## src/rtl/merge_node_ctrl_if.sv

```systemverilog
// Handshake bundle for the two-input merge node: two FIFO heads in,
// one merged record stream out, plus the node's status outputs.
// The master modport is the merge node itself; slave is its environment.
interface merge_node_ctrl_if #(
    parameter int DATA_W = 32
);
    logic [DATA_W-1:0] i_a_data;
    logic              i_a_valid;
    logic              o_a_pop;
    logic [DATA_W-1:0] i_b_data;
    logic              i_b_valid;
    logic              o_b_pop;
    logic [DATA_W-1:0] o_data;
    logic              o_valid;
    logic              i_ready;
    logic              o_switch;
    logic              o_done;
    logic [31:0]       o_rec_count;

    modport master (
        input  i_a_data, i_a_valid, i_b_data, i_b_valid, i_ready,
        output o_a_pop, o_b_pop, o_data, o_valid, o_switch, o_done, o_rec_count
    );

    modport slave (
        output i_a_data, i_a_valid, i_b_data, i_b_valid, i_ready,
        input  o_a_pop, o_b_pop, o_data, o_valid, o_switch, o_done, o_rec_count
    );
endinterface

```

## src/rtl/merge_node_ctrl.sv

```systemverilog
// Two-input merge node for the merge-sort tree. Merges sorted runs from FIFOs
// A and B (each run closed by a key==0 terminator) into one sorted stream,
// emits one terminator per run pair, toggles the bank select after it, and
// optionally stops after RUNS pairs.
// Optional feature: define MERGE_STATS_EN to count emitted non-terminator
// records on o_rec_count; otherwise o_rec_count is tied to zero.
module merge_node_ctrl #(
    parameter int DATA_W = 32,
    parameter int KEY_W  = 32,
    parameter int RUNS   = 0,
    parameter int CNT_W  = 16
) (
    input  logic                 i_clk,
    input  logic                 i_rst,
    merge_node_ctrl_if.master    bus
);

    typedef enum logic [2:0] {
        S_MERGE,
        S_DRAIN_A,
        S_DRAIN_B,
        S_TERM,
        S_FINISHED
    } state_e;

    state_e              state_q, state_d;
    logic [DATA_W-1:0]   data_q, data_d;
    logic                valid_q, valid_d;
    logic                switch_q, switch_d;
    logic                done_q, done_d;
    logic [CNT_W-1:0]    run_cnt_q, run_cnt_d;

    logic [KEY_W-1:0]    a_key, b_key;
    logic                a_term, b_term;
    logic                adv;
    logic [CNT_W-1:0]    run_cnt_inc;

    logic                a_pop, b_pop;
    logic                load, load_term;
    logic [DATA_W-1:0]   load_data;

    assign a_key       = bus.i_a_data[KEY_W-1:0];
    assign b_key       = bus.i_b_data[KEY_W-1:0];
    assign a_term      = bus.i_a_valid && (a_key == '0);
    assign b_term      = bus.i_b_valid && (b_key == '0);
    // The output slot can take a record when it is empty or being drained.
    assign adv         = ~valid_q | bus.i_ready;
    assign run_cnt_inc = run_cnt_q + 1'b1;

    // Next-state, pop and output-load decision for the merge FSM.
    // NOTE: every signal gets a default before the case so no path leaves it
    // unassigned; otherwise synthesis infers a latch to hold the old value.
    always_comb begin
        state_d   = state_q;
        a_pop     = 1'b0;
        b_pop     = 1'b0;
        load      = 1'b0;
        load_term = 1'b0;
        load_data = '0;
        unique case (state_q)
            S_MERGE: begin
                if (bus.i_a_valid && bus.i_b_valid) begin
                    if (a_term && b_term) begin
                        state_d = S_TERM;
                    end else if (a_term) begin
                        state_d = S_DRAIN_A;
                    end else if (b_term) begin
                        state_d = S_DRAIN_B;
                    end else if (adv) begin
                        load = 1'b1;
                        // Ties go to A so equal keys keep their input order.
                        if (a_key <= b_key) begin
                            a_pop     = 1'b1;
                            load_data = bus.i_a_data;
                        end else begin
                            b_pop     = 1'b1;
                            load_data = bus.i_b_data;
                        end
                    end
                end
            end
            S_DRAIN_A: begin
                if (bus.i_b_valid) begin
                    if (b_term) begin
                        state_d = S_TERM;
                    end else if (adv) begin
                        b_pop     = 1'b1;
                        load      = 1'b1;
                        load_data = bus.i_b_data;
                    end
                end
            end
            S_DRAIN_B: begin
                if (bus.i_a_valid) begin
                    if (a_term) begin
                        state_d = S_TERM;
                    end else if (adv) begin
                        a_pop     = 1'b1;
                        load      = 1'b1;
                        load_data = bus.i_a_data;
                    end
                end
            end
            S_TERM: begin
                // Both terminators leave together as a single all-zero record.
                if (a_term && b_term && adv) begin
                    a_pop     = 1'b1;
                    b_pop     = 1'b1;
                    load      = 1'b1;
                    load_term = 1'b1;
                    load_data = '0;
                    if ((RUNS != 0) && (run_cnt_inc == CNT_W'(RUNS)))
                        state_d = S_FINISHED;
                    else
                        state_d = S_MERGE;
                end
            end
            S_FINISHED: begin
                state_d = S_FINISHED;
            end
            default: begin
                state_d = S_MERGE;
            end
        endcase
    end

    // Next values for the output register, bank select, run counter and done flag.
    always_comb begin
        data_d    = load ? load_data : data_q;
        valid_d   = load ? 1'b1 : (bus.i_ready ? 1'b0 : valid_q);
        switch_d  = switch_q ^ load_term;
        run_cnt_d = load_term ? run_cnt_inc : run_cnt_q;
        done_d    = done_q | (state_d == S_FINISHED);
    end

    // State and output registers; reset discards any record held in the output slot.
    // NOTE: sequential state uses non-blocking assignments so every register
    // samples pre-edge values regardless of process evaluation order.
    always_ff @(posedge i_clk or posedge i_rst) begin
        if (i_rst) begin
            state_q   <= S_MERGE;
            data_q    <= '0;
            valid_q   <= 1'b0;
            switch_q  <= 1'b0;
            done_q    <= 1'b0;
            run_cnt_q <= '0;
        end else begin
            state_q   <= state_d;
            data_q    <= data_d;
            valid_q   <= valid_d;
            switch_q  <= switch_d;
            done_q    <= done_d;
            run_cnt_q <= run_cnt_d;
        end
    end

    assign bus.o_a_pop  = a_pop;
    assign bus.o_b_pop  = b_pop;
    assign bus.o_data   = data_q;
    assign bus.o_valid  = valid_q;
    assign bus.o_switch = switch_q;
    assign bus.o_done   = done_q;

`ifdef MERGE_STATS_EN
    logic [31:0] rec_cnt_q, rec_cnt_d;

    // Saturating count of non-terminator records loaded into the output slot.
    always_comb begin
        rec_cnt_d = rec_cnt_q;
        if (load && !load_term && (rec_cnt_q != '1))
            rec_cnt_d = rec_cnt_q + 1'b1;
    end

    // Record counter register.
    always_ff @(posedge i_clk or posedge i_rst) begin
        if (i_rst)
            rec_cnt_q <= '0;
        else
            rec_cnt_q <= rec_cnt_d;
    end

    assign bus.o_rec_count = rec_cnt_q;
`else
    assign bus.o_rec_count = '0;
`endif

endmodule

```

## src/flat_wrapper.sv

```systemverilog
// flat-port wrapper written by rule: the top's interface ports become plain ports
module merge_node_ctrl_flat 
#(
    parameter int DATA_W = 32,
    parameter int KEY_W  = 32,
    parameter int RUNS   = 0,
    parameter int CNT_W  = 16
)
  (i_clk, i_rst, bus_i_a_data, bus_i_a_valid, bus_i_b_data, bus_i_b_valid, bus_i_ready, bus_o_a_pop, bus_o_b_pop, bus_o_data, bus_o_valid, bus_o_switch, bus_o_done, bus_o_rec_count);
  merge_node_ctrl_if #(.DATA_W(DATA_W)) bus_i ();
  input  logic i_clk;
  input  logic i_rst;
  input wire logic [$bits(bus_i.i_a_data)-1:0] bus_i_a_data;
  input wire logic [$bits(bus_i.i_a_valid)-1:0] bus_i_a_valid;
  input wire logic [$bits(bus_i.i_b_data)-1:0] bus_i_b_data;
  input wire logic [$bits(bus_i.i_b_valid)-1:0] bus_i_b_valid;
  input wire logic [$bits(bus_i.i_ready)-1:0] bus_i_ready;
  output wire logic [$bits(bus_i.o_a_pop)-1:0] bus_o_a_pop;
  output wire logic [$bits(bus_i.o_b_pop)-1:0] bus_o_b_pop;
  output wire logic [$bits(bus_i.o_data)-1:0] bus_o_data;
  output wire logic [$bits(bus_i.o_valid)-1:0] bus_o_valid;
  output wire logic [$bits(bus_i.o_switch)-1:0] bus_o_switch;
  output wire logic [$bits(bus_i.o_done)-1:0] bus_o_done;
  output wire logic [$bits(bus_i.o_rec_count)-1:0] bus_o_rec_count;
  assign bus_i.i_a_data = bus_i_a_data;
  assign bus_i.i_a_valid = bus_i_a_valid;
  assign bus_i.i_b_data = bus_i_b_data;
  assign bus_i.i_b_valid = bus_i_b_valid;
  assign bus_i.i_ready = bus_i_ready;
  assign bus_o_a_pop = bus_i.o_a_pop;
  assign bus_o_b_pop = bus_i.o_b_pop;
  assign bus_o_data = bus_i.o_data;
  assign bus_o_valid = bus_i.o_valid;
  assign bus_o_switch = bus_i.o_switch;
  assign bus_o_done = bus_i.o_done;
  assign bus_o_rec_count = bus_i.o_rec_count;
  merge_node_ctrl #(.DATA_W(DATA_W), .KEY_W(KEY_W), .RUNS(RUNS), .CNT_W(CNT_W)) u_core (.i_clk(i_clk), .i_rst(i_rst), .bus(bus_i));
endmodule
```

## config.mk

```make
export PLATFORM = asap7
export DESIGN_NAME = merge_node_ctrl_flat
export DESIGN_NICKNAME = d
export VERILOG_FILES = /design/src/rtl/merge_node_ctrl_if.sv /design/src/rtl/merge_node_ctrl.sv /design/src/flat_wrapper.sv
export SDC_FILE = /design/constraint.sdc
export NUM_CORES = 1
export LEC_CHECK = 0
export BUFFER_PORTS_ARGS = -buffer_cell BUFx2_ASAP7_75t_R
export CAP_MARGIN = 5
export CORE_UTILIZATION = 55
export CORNER = WC
export DETAILED_ROUTE_END_ITERATION = 8
export GPL_ROUTABILITY_DRIVEN = 1
export PLACE_DENSITY = 0.85
export REMOVE_ABC_BUFFERS = 1
export SLEW_MARGIN = 30
export SYNTH_ARGS = -nofsm -noshare
export SYNTH_HDL_FRONTEND = slang
export SYNTH_SLANG_ARGS = --single-unit
```

## constraint.sdc

```tcl
# times in ps, capacitances in fF
create_clock -name i_clk -period 1965 [get_ports i_clk]
set_input_delay 393 -clock i_clk [delete_from_list [all_inputs] [get_ports i_clk]]
set_output_delay 393 -clock i_clk [all_outputs]
set_load 0.5 [all_outputs]
```

==> results of run 1 <==
-- worst min-delay path by stage --
stage	cells past startpoint	slack, ps	to	startpoint
after floorplan	2	105	u_core.bus.o_done	u_core.bus.o_done
after global placement	2	106	u_core.bus.o_done	u_core.bus.o_done
after detailed placement	2	105	u_core.bus.o_done	u_core.bus.o_done
after CTS	2	104	u_core.bus.o_done	u_core.bus.o_done
after global routing	2	111	u_core.bus.o_done	u_core.bus.o_done
final	2	104	u_core.bus.o_done	u_core.bus.o_done
-- area by class of cell --
cell class	count	share of cell area
multi-input cells	268	0.5013
flip-flops and latches	38	0.2246
repair buffers	109	0.1266
inverters	79	0.05433
tie cells	70	0.04774
well taps	72	0.03273
clock buffers	8	0.01273
-- synth_stat cells (4+ instances only) --
| cell type | number |
|---|---|
| AOI221x1_ASAP7_75t_R | 4 |
| OR2x2_ASAP7_75t_R | 25 |
| XOR2x2_ASAP7_75t_R | 9 |
| AO21x1_ASAP7_75t_R | 13 |
| OR5x1_ASAP7_75t_R | 9 |
| AND2x2_ASAP7_75t_R | 19 |
| DFFASRHQNx1_ASAP7_75t_R | 38 |
| AND4x1_ASAP7_75t_R | 4 |
| OR4x1_ASAP7_75t_R | 14 |
| AO221x1_ASAP7_75t_R | 5 |
| INVx1_ASAP7_75t_R | 79 |
| NAND2x1_ASAP7_75t_R | 11 |
| BUFx2_ASAP7_75t_R | 51 |
| OA31x2_ASAP7_75t_R | 15 |
| NOR2x1_ASAP7_75t_R | 6 |
| AO22x1_ASAP7_75t_R | 13 |
| AO32x1_ASAP7_75t_R | 17 |
| AND3x1_ASAP7_75t_R | 5 |
| OR3x1_ASAP7_75t_R | 35 |
| OA21x2_ASAP7_75t_R | 18 |
| AO31x2_ASAP7_75t_R | 7 |
| AOI21x1_ASAP7_75t_R | 5 |
| BUFx3_ASAP7_75t_R | 11 |
| XNOR2x2_ASAP7_75t_R | 8 |
-- registers in the layout, summed over array words and instances, names as in the netlist --
signal / flops
u_core.bus.o_data: 32
u_core.state_q: 3
u_core.bus.o_done: 1
u_core.bus.o_switch: 1
u_core.bus.o_valid: 1
-- critical path: stages --
cell and delay, ps:
BUFx2_ASAP7_75t_R 35, OR4x1_ASAP7_75t_R 62, OR5x1_ASAP7_75t_R 73, OR4x1_ASAP7_75t_R 79, OR3x1_ASAP7_75t_R 71, NOR2x2_ASAP7_75t_R 100
NOR2x1_ASAP7_75t_R 132, INVx1_ASAP7_75t_R 31, BUFx2_ASAP7_75t_R 34
-- kinds of logic after synthesis --
kind of cell               synth area share
and+or+nand+nor                      0.2282
DFF                                  0.2616
xor gates and xnor gates            0.04951
other                              0.001589
buffers and inverters                0.1530
adders and majority gates          0.004766
AOI/OAI and AO/OA                    0.3013
-- stage by stage --
step,cells,setup WS [ps],hold slack (ps)
after detailed placement,632,566.4,105.4
after global routing,644,534.9,111.3
final,644,551.1,104.5
after global placement,632,577.7,106.2
after CTS,640,563.6,104.3
after floorplan,455,708.6,104.6
-- routing by layer --
metal / routed length, um / vias up
M1: - / 1712
M2: 432 / 2390
M3: 618 / 454
M4: 207 / 78
M5: 94 / 0
M6: 0 / 0
M7: 0 / -
-- power groups by stage --
| stage | logic (W) | clock network, W | registers, W |
|---|---|---|---|
| after global routing | 0.0000264 | 0.0000121 | 0.0000201 |
| after global placement | 0.0000244 | 0 | 0.0000204 |
| final | 0.0000251 | 0.0000116 | 0.0000199 |
| after floorplan | 0.0000158 | 0 | 0.0000203 |
| after detailed placement | 0.0000248 | 0 | 0.0000204 |
| after CTS | 0.0000249 | 0.0000116 | 0.0000199 |
==> results by group, run 1 <==
Clocking
  – CTS tree: built
  – Hold_buf cts: 0
  – Cell at the root of the clock tree: BUFx2_ASAP7_75t_R
  – Number of sinks handled by clock tree synthesis: 38
  – Clock network latency to the later pin of the worst-skew pair: 80 ps
  – Post_cts resized: 0
  – Maximum root-to-sink buffer count: 2
  – Clock slew at the register clock pins of the worst setup and hold paths: 56 ps
  – Post-CTS Setup Bufs: 0
  – Total CTS buffers: 5
  – H-tree level count: 2

Yosys
  – Synthesized flop and latch total: 38
  – Top cell type's share of synthesized area: 0.2616
  – Cells taking the most area after synthesis: DFFASRHQNx1_ASAP7_75t_R 26%, BUFx2_ASAP7_75t_R 6.8%, INVx1_ASAP7_75t_R 6.3%
  – Distinct cell type count of the synthesized netlist: 41
  – Sequential share of the synthesized area: 0.2616
  – Syn Area/Cell: 0.1221 um^2
  – Share of async-settable or async-resettable flops after synthesis: 1.000
  – Post-synthesis cell count: 451
  – Yosys warning count: 1
  – Post-synth top area cell: DFFASRHQNx1_ASAP7_75t_R
  – Most used flip-flop cell after synthesis: DFFASRHQNx1_ASAP7_75t_R
  – Area of the mapped netlist: 55.07 um^2

Critical path
  – Kind of end point of the critical path: output port
  – Crit path capture: bus_o_a_pop
  – Category of the worst setup path launch point: input pin
  – Number of cells on the worst reg-to-reg path: 7
  – CP Data Required Time: 1572 ps
  – Worst-path maximum fanout: 35
  – Destination of the worst register-to-register timing path: u_core.bus.o_data[18]
  – Reg2Reg Setup Slack: 1346 ps
  – Data arrival time at the worst-slack endpoint: 1021 ps
  – Classification of the worst setup path: input pin to output port
  – Launch instance of the worst register-to-register path: u_core.state_q[0]
  – Launching element of the worst setup path: bus_i_a_data[14]

Detailed routing
  – Violation count after the first detailed-routing iteration: 126
  – DR pass1 iterations: 4
  – Routed length per placed instance: 2.098 um
  – Vias per inst: 7.196
  – Routed Antenna Nets: 0
  – Total via count in the routed design: 4634
  – Detailed-route wire length: 1.351 mm
  – Post-detailed-route DRC marker count: 0

Cells and area
  – FF+latch area: 14.41 um^2
  – Ratio of cells with drive above 1 in the final layout: 0.4056
  – Final Cell Area: 64.14 um^2
  – Footprint of the multi-input gates: 32.15 um^2
  – Share of the core filled with cells: 0.6641
  – Ant diodes: 0
  – Most common cell after layout, fill and taps aside: BUFx2_ASAP7_75t_R
  – Post-layout nets: 640
  – Most frequent cells in the layout: 111 x BUFx2_ASAP7_75t_R, 78 x INVx1_ASAP7_75t_R, 38 x DFFASRHQNx1_ASAP7_75t_R, 38 x TIEHIx1_ASAP7_75t_R, 35 x OR3x1_ASAP7_75t_R
  – Fill cell count: 532
  – Layout Area Growth over Synthesis: 16.47%

STA
  – Upper clock frequency limit: 707.3 MHz
  – Clock period minus final worst setup slack: 1414 ps
  – Fin. Hold Viols: 0
  – RSZ-0062 raised after global routing: no
  – Setup Total Neg Slack: 0 ps
  – Headroom to the max-slew limit: 0.3851
  – Pins over their slew limit: 0
  – Pin slew with the least headroom to its limit: 196.8 ps
  – Portion of the clock cycle consumed by the worst path in the final layout: 0.7195
  – Setup violators final: 0
  – Skew final: 8.414 ps

Floorplan
  – Area enclosed by the die boundary: 144.1 um^2
  – Total core area: 96.58 um^2
  – Initial Util: 0.5702
  – Standard-cell row count: 36
  – Vertical die dimension: 12.01 um
  – Die W: 12.01 um
  – Number of primary I/O pins: 138

Power
  – Pwr Total: 0.00005655 W
  – Power share of the clock group: 0.204
  – Sequential power share: 0.352
  – Reported leakage power: 590.7 nW
  – Portion of total power attributed to combinational logic: 0.443
  – Internal power: 0.00003739 W
  – Worst IR drop on VDD: 0.3524 mV
  – Share of total power consumed by net switching: 0.3283
  – Net switching power: 0.00001856 W
  – Power density of the placed cells: 881.6 nW/um^2

Place
  – Weighted congestion reported at the end of routability-driven placement: 0.5746
  – Placed inst area: 62.85 um^2
  – Placed wire-length estimate after detailed placement: 1.082 mm
  – Port Buf Inserts: 105

Global route
  – Total routing usage reported by global routing: 0.1115
  – Maximum number of pins on one net before global-route repair: 39
  – GR Util M4: 0.03584
  – Wire length of the first global-routing pass: 2.124 mm
  – GR Layer Usage M2: 0.2478
  – Global route overflow: 0
  – Vias in the first global route: 4331
  – GRT M3 Usage: 0.2171
  – GRT busiest layer: M2

Run
  – Max-cap viol count: 0

Run status
  – Run status: finished clean

Worst hold path
  – Classification of the worst-slack hold path: register to register
(Power assumes the default switching activity.)
==> run 2: changes to the inputs <==
--- a/config.mk
+++ b/config.mk
@@ -7,11 +7,11 @@
 export LEC_CHECK = 0
 export BUFFER_PORTS_ARGS = -buffer_cell BUFx2_ASAP7_75t_R
 export CAP_MARGIN = 5
-export CORE_UTILIZATION = 55
+export CORE_UTILIZATION = 53
 export CORNER = WC
 export DETAILED_ROUTE_END_ITERATION = 8
 export GPL_ROUTABILITY_DRIVEN = 1
-export PLACE_DENSITY = 0.85
+export PLACE_DENSITY = 0.83
 export REMOVE_ABC_BUFFERS = 1
 export SLEW_MARGIN = 30
 export SYNTH_ARGS = -nofsm -noshare
==> constraint.sdc (replaced) <==
# times in ps, capacitances in fF
create_clock -name i_clk -period 1420 [get_ports i_clk]
set_input_delay 284 -clock i_clk [delete_from_list [all_inputs] [get_ports i_clk]]
set_output_delay 284 -clock i_clk [all_outputs]
set_load 0.5 [all_outputs]
==> results by group, run 2 (synthesis gave the netlist of run 1 again) <==
Run status
  – Run status: finished clean

Cells and area
  – Most common cell after layout, fill and taps aside: BUFx2_ASAP7_75t_R
  – Ant diodes: 0
  – Max FFs per register: 32
  – Layout Area Growth over Synthesis: 16.07%
  – Share of the core filled with cells: 0.6302
  – Ratio of cells with drive above 1 in the final layout: 0.4046
  – Most frequent cells in the layout: 113 x BUFx2_ASAP7_75t_R, 78 x INVx1_ASAP7_75t_R, 38 x DFFASRHQNx1_ASAP7_75t_R, 38 x TIEHIx1_ASAP7_75t_R, 35 x OR3x1_ASAP7_75t_R
  – Post-layout nets: 639

Global route
  – GRT M3 Usage: 0.2191
  – GR Util M4: 0.03555
  – GRT busiest layer: M2
  – Total routing usage reported by global routing: 0.1095
  – GR Layer Usage M2: 0.2338
  – Wire length of the first global-routing pass: 2.127 mm
  – Maximum number of pins on one net before global-route repair: 39
  – Global route overflow: 0
  – Vias in the first global route: 4568

Power
  – Internal power: 0.00004841 W
  – Power density of the placed cells: 1166 nW/um^2
  – Worst IR drop on VDD: 0.4743 mV
  – Power share of the clock group: 0.167
  – Reported leakage power: 582.1 nW
  – Net switching power: 0.00002552 W
  – Sequential power share: 0.370
  – Portion of total power attributed to combinational logic: 0.463
  – Share of total power consumed by net switching: 0.3425

Critical path
  – Kind of end point of the critical path: output port
  – Launch instance of the worst register-to-register path: u_core.state_q[0]
  – Data arrival time at the worst-slack endpoint: 890 ps
  – Number of cells on the worst reg-to-reg path: 7
  – Destination of the worst register-to-register timing path: u_core.bus.o_data[21]
  – Worst stage delay on the critical path: 107 ps
  – Category of the worst setup path launch point: input pin
  – Reg2Reg Setup Slack: 729 ps
  – Crit-path slowest cell: NOR2x1_ASAP7_75t_R
  – Worst-path maximum fanout: 31
  – Crit-path cells: BUFx2 -> OR4x1 -> OR5x1 -> OR5x1 -> AND4x1 -> AND2x2 -> AO31x2 -> NOR2x1 -> INVx1 -> BUFx2
  – CP Data Required Time: 1136 ps
  – Classification of the worst setup path: input pin to output port

Clocking
  – Number of sinks handled by clock tree synthesis: 38
  – H-tree level count: 2
  – Post-CTS Setup Bufs: 0
  – Total CTS buffers: 5
  – Post_cts resized: 0
  – Maximum root-to-sink buffer count: 2
  – Cell at the root of the clock tree: BUFx2_ASAP7_75t_R
  – Clock network latency to the later pin of the worst-skew pair: 79 ps
  – Hold_buf cts: 0
  – Clock slew at the register clock pins of the worst setup and hold paths: 54 ps
  – CTS tree: built

Detailed routing
  – Violation count after the first detailed-routing iteration: 143
  – Vias per inst: 7.181
  – Total length of routed M3 wires: 630 um
  – Routed length per placed instance: 2.115 um
  – M4 WL post-DR: 185 um
  – DR pass1 iterations: 4
  – Detailed-route wire length: 1.364 mm
  – M2 routed wirelength after detailed routing: 450 um
  – Total via count in the routed design: 4632
  – Routed Antenna Nets: 0
  – Post-detailed-route DRC marker count: 0

Worst hold path
  – Cell count of the worst hold path: 2
  – Hold Path End: u_core.bus.o_done
  – Hold_sp: u_core.bus.o_done
  – Classification of the worst-slack hold path: register to register

Floorplan
  – Area enclosed by the die boundary: 148.7 um^2
  – Vertical die dimension: 12.19 um
  – Die W: 12.19 um
  – Total core area: 101.4 um^2
  – Initial Util: 0.5430
  – Standard-cell row count: 37
  – Number of primary I/O pins: 138

STA
  – Clock period minus final worst setup slack: 1174 ps
  – Headroom to the max-slew limit: 0.3233
  – Pins over their slew limit: 0
  – Worst hold-check slack: 104.9 ps
  – Setup violators final: 0
  – Fin. Hold Viols: 0
  – Upper clock frequency limit: 851.7 MHz
  – Setup Total Neg Slack: 0 ps
  – RSZ-0062 raised after global routing: no
  – Skew final: 6.759 ps
  – Pin slew with the least headroom to its limit: 216.5 ps
  – Portion of the clock cycle consumed by the worst path in the final layout: 0.8268

Place
  – Port Buf Inserts: 105
  – Placed wire-length estimate after detailed placement: 1.100 mm
  – Weighted congestion reported at the end of routability-driven placement: 0.5892

Run
  – Max-cap viol count: 0
==> run 2: power by group through the flow <==
stage	sequential [W]	combinational [W]	clock, W
after floorplan	0.0000281	0.0000217	0
after global placement	0.0000282	0.0000336	0
after detailed placement	0.0000283	0.0000341	0
after CTS	0.0000276	0.0000343	0.0000127
after global routing	0.0000278	0.0000365	0.0000133
final	0.0000276	0.0000345	0.0000124
==> run 2: worst max-delay path by stage <==
stage,to,cells past startpoint,slack [ps],start
finish,bus_o_a_pop,10,246,bus_i_b_data[21]
global route,bus_o_a_pop,10,232,bus_i_b_data[21]
CTS,bus_o_a_pop,10,254,bus_i_b_data[21]
detailed placement,bus_o_a_pop,10,254,bus_i_b_data[21]
global placement,bus_o_a_pop,10,261,bus_i_b_data[21]
floorplan,bus_o_a_pop,7,382,bus_i_a_data[11]
==> run 2: worst max-delay path, delay by kind of cell <==
kind	cells	cell delay (ps)
AOI/OAI and AO/OA	1	75
buffers and inverters	3	101
and+or+nand+nor	6	422
==> run 2: layer usage <==
layer | vias up | share of wire
M1 | 1710 | -
M6 | 0 | 0
M7 | - | 0
M2 | 2427 | 0.33
M4 | 86 | 0.14
M3 | 409 | 0.46
M5 | 0 | 0.072
==> run 2: metrics by stage <==
step / setup slack [ps] / instances / area, um^2 / total power, W
global placement: 260.7 / 635 / 62.97 / 0.00006177
global route: 232.5 / 645 / 63.92 / 0.00007754
detailed placement: 253.6 / 635 / 62.99 / 0.00006234
floorplan: 381.6 / 455 / 53.07 / 0.00004984
finish: 245.9 / 645 / 63.92 / 0.00007452
CTS: 253.8 / 643 / 63.57 / 0.00007450
==> run 2: layout make-up <==
class	count	area (um^2)
Multi-Input combinational cell	268	32.15
Fill cell	585	37.50
Clock buffer	7	0.5103
Tap cell	74	2.158
Timing Repair Buffer	108	8.077
Tie cell	70	3.062
Inverter	79	3.485
Clock inverter	1	0.07290
Sequential cell	38	14.41
==> run 3: changes to the inputs <==
--- a/config.mk
+++ b/config.mk
@@ -5,9 +5,10 @@
 export SDC_FILE = /design/constraint.sdc
 export NUM_CORES = 1
 export LEC_CHECK = 0
+export ABC_AREA = 1
 export BUFFER_PORTS_ARGS = -buffer_cell BUFx2_ASAP7_75t_R
 export CAP_MARGIN = 5
-export CORE_UTILIZATION = 53
+export CORE_UTILIZATION = 55
 export CORNER = WC
 export DETAILED_ROUTE_END_ITERATION = 8
 export GPL_ROUTABILITY_DRIVEN = 1
==> constraint.sdc (replaced) <==
# times in ps, capacitances in fF
create_clock -name i_clk -period 1200 [get_ports i_clk]
set_input_delay 240 -clock i_clk [delete_from_list [all_inputs] [get_ports i_clk]]
set_output_delay 240 -clock i_clk [all_outputs]
set_load 0.5 [all_outputs]
==> results by group, run 3 <==
Yosys
  – Syn Area/Cell: 0.1109 um^2
  – Most used flip-flop cell after synthesis: DFFASRHQNx1_ASAP7_75t_R
  – Synthesized flop and latch total: 38
  – Sequential share of the synthesized area: 0.2030
  – Distinct cell type count of the synthesized netlist: 34
  – Cells taking the most area after synthesis: DFFASRHQNx1_ASAP7_75t_R 20%, AOI21x1_ASAP7_75t_R 16%, NAND2x1_ASAP7_75t_R 9.0%
  – Synthesized-area fraction occupied by ao, oa, aoi and oai cells: 0.3023
  – Post-synth top area cell: DFFASRHQNx1_ASAP7_75t_R
  – Area of the mapped netlist: 70.95 um^2
  – Cell with the most instances after synthesis: AOI21x1_ASAP7_75t_R
  – Largest family of logic cells by synthesized area: compound AO/OA/AOI/OAI gates
  – Post-synthesis cell count: 640
  – Share of async-settable or async-resettable flops after synthesis: 1.000
  – Yosys warning count: 1
  – XOR/XNOR Fraction of Synth Area: 0.05425
  – Share of synthesized cell area in full adder, half adder and majority cells: 0
  – Top cell type's share of synthesized area: 0.2030
  – Top post-synthesis cells by count: 99 x AOI21x1_ASAP7_75t_R, 98 x INVx1_ASAP7_75t_R, 73 x NAND2x1_ASAP7_75t_R, 70 x NOR2x1_ASAP7_75t_R, 53 x BUFx2_ASAP7_75t_R
  – Post-synthesis simple-gate area fraction: 0.2939

Clocking
  – Number of sinks handled by clock tree synthesis: 38
  – Cell at the root of the clock tree: BUFx4_ASAP7_75t_R
  – Post_cts resized: 0
  – Hold_buf cts: 0
  – Maximum root-to-sink buffer count: 2
  – Total CTS buffers: 5
  – Post-CTS Setup Bufs: 0
  – H-tree level count: 2
  – Clock slew at the register clock pins of the worst setup and hold paths: 37 ps
  – CTS tree: built
  – Clock network latency to the later pin of the worst-skew pair: 83 ps

Cells and area
  – Most frequent cells in the layout: 113 x BUFx2_ASAP7_75t_R, 99 x AOI21x1_ASAP7_75t_R, 97 x INVx1_ASAP7_75t_R
  – Ant diodes: 0
  – Ratio of cells with drive above 1 in the final layout: 0.2701
  – Final Cell Area: 79.94 um^2
  – Max FFs per register: 32
  – Most common cell after layout, fill and taps aside: BUFx2_ASAP7_75t_R
  – Post-Layout Cell Count: 841
  – Fill cell count: 701
  – Layout Area Growth over Synthesis: 12.68%
  – Post-layout nets: 827

Power
  – Worst IR drop on VDD: 1.059 mV
  – Reported leakage power: 765.4 nW
  – Power density of the placed cells: 1225 nW/um^2

Floorplan
  – Initial Util: 0.5679
  – Total core area: 124.9 um^2
  – Die W: 13.36 um
  – Area enclosed by the die boundary: 178.4 um^2
  – Number of primary I/O pins: 138
  – Vertical die dimension: 13.36 um
  – Standard-cell row count: 41

Critical path
  – Crit path capture: bus_o_a_pop
  – Launch instance of the worst register-to-register path: u_core.bus.o_valid
  – Worst-path maximum fanout: 4
  – Launching element of the worst setup path: bus_i_a_data[21]
  – Kind of end point of the critical path: output port
  – CP Data Required Time: 960 ps
  – Data arrival time at the worst-slack endpoint: 633 ps
  – Category of the worst setup path launch point: input pin
  – Number of cells on the worst reg-to-reg path: 10
  – Classification of the worst setup path: input pin to output port
  – Destination of the worst register-to-register timing path: u_core.bus.o_data[28]
  – Reg2Reg Setup Slack: 583 ps

Detailed routing
  – Post-detailed-route DRC marker count: 0
  – Violation count after the first detailed-routing iteration: 89
  – Vias per inst: 6.665
  – Routed Antenna Nets: 0
  – M2 routed wirelength after detailed routing: 552 um
  – DR pass1 iterations: 4
  – Total length of routed M3 wires: 748 um
  – M4 WL post-DR: 196 um
  – Routed length per placed instance: 1.875 um
  – Detailed-route wire length: 1.577 mm
  – Total via count in the routed design: 5605

Place
  – Port Buf Inserts: 105
  – Placed cell count: 829
  – Placed wire-length estimate after detailed placement: 1.270 mm
  – Weighted congestion reported at the end of routability-driven placement: 0.6114
  – Placed inst area: 78.63 um^2

Global route
  – Vias in the first global route: 5328
  – Maximum number of pins on one net before global-route repair: 34
  – Global route overflow: 0
  – Total routing usage reported by global routing: 0.1087
  – Wire length of the first global-routing pass: 2.511 mm

STA
  – Headroom to the max-slew limit: 0.3331
  – Portion of the clock cycle consumed by the worst path in the final layout: 0.7271
  – Skew final: 4.251 ps
  – Fin. Hold Viols: 0
  – Clock period minus final worst setup slack: 872.6 ps
  – Upper clock frequency limit: 1146 MHz
  – Pin slew with the least headroom to its limit: 213.4 ps
  – Pins over their slew limit: 0
  – Setup violators final: 0
  – Setup Total Neg Slack: 0 ps
  – RSZ-0062 raised after global routing: no

Run
  – Max-cap viol count: 0

Run status
  – Run status: finished clean

Worst hold path
  – Hold_sp: u_core.bus.o_data[31]
  – Classification of the worst-slack hold path: register to register
## run 3: final cells by class
| type | instances | area (um^2) | share of cell area |
|---|---|---|---|
| Tap cell | 82 | 2.391 | 0.02991 |
| Multi-Input combinational cell | 427 | 46.15 | 0.5772 |
| Tie cell | 70 | 3.062 | 0.03830 |
| Clock buffer | 7 | 0.6561 | 0.008207 |
| Clock inverter | 1 | 0.07290 | 0.0009119 |
| Inverter | 99 | 4.359 | 0.05453 |
| Timing Repair Buffer | 117 | 8.850 | 0.1107 |
| Sequential cell | 38 | 14.41 | 0.1802 |
## run 3: metrics by stage
step | hold slack (ps) | total power (W) | util | worst slack, ps
6_report | 88.78 | 0.00009793 | 0.6399 | 327.4
5_1_grt | 88.64 | 0.0001027 | 0.6399 | 305.7
4_1_cts | 87.19 | 0.00009853 | 0.6352 | 327.6
3_5_place_dp | 86.00 | 0.00008081 | 0.6294 | 327.6
3_3_place_gp | 87.46 | 0.00008012 | 0.6291 | 333.2
2_1_floorplan | 80.09 | 0.00006461 | - | 216.1
## run 3: cells by family after synthesis
kind of cell / Yosys count
compound gates: 178
xor+xnor: 24
buf+inv: 173
flops: 38
other cells: 2
simple gates: 225
## run 3: worst min path at each step
| stage | cells past startpoint | to | slack (ps) |
|---|---|---|---|
| 4_1_cts | 1 | u_core.bus.o_data[31] | 87 |
| 2_1_floorplan | 1 | u_core.bus.o_data[31] | 80 |
| 3_5_place_dp | 1 | u_core.bus.o_data[31] | 86 |
| 6_report | 1 | u_core.bus.o_data[31] | 89 |
| 5_1_grt | 1 | u_core.bus.o_data[31] | 89 |
| 3_3_place_gp | 1 | u_core.bus.o_data[31] | 87 |
## run 3: where the power goes
| group | switching [W] | total (W) | internal [W] |
|---|---|---|---|
| Clock | 0.0000104 | 0.0000178 | 0.00000743 |
| Combinational | 0.0000250 | 0.0000469 | 0.0000213 |
| Sequential | 0.00000267 | 0.0000332 | 0.0000305 |
## run 3: per-layer routing
layer  part of all wire  up-vias  GRT usage
M7                    0        -          0
M6                    0        0          0
M3                 0.47      386     0.2205
M2                 0.35     2973     0.2376
M1                    -     2164          -
M4                 0.12       82    0.03826
M5                0.051        0    0.03502
## run 3: critical path: stages
cell and delay [ps]:
BUFx2_ASAP7_75t_R 33, INVx1_ASAP7_75t_R 30, NAND2x1_ASAP7_75t_R 24, NAND2x1_ASAP7_75t_R 25, NOR2x1_ASAP7_75t_R 19, NAND2x1_ASAP7_75t_R 31
NOR2x1_ASAP7_75t_R 29, NAND2x1_ASAP7_75t_R 38, INVx1_ASAP7_75t_R 22, NAND2x1_ASAP7_75t_R 32, AOI21x1_ASAP7_75t_R 26, OR3x1_ASAP7_75t_R 50
BUFx2_ASAP7_75t_R 31
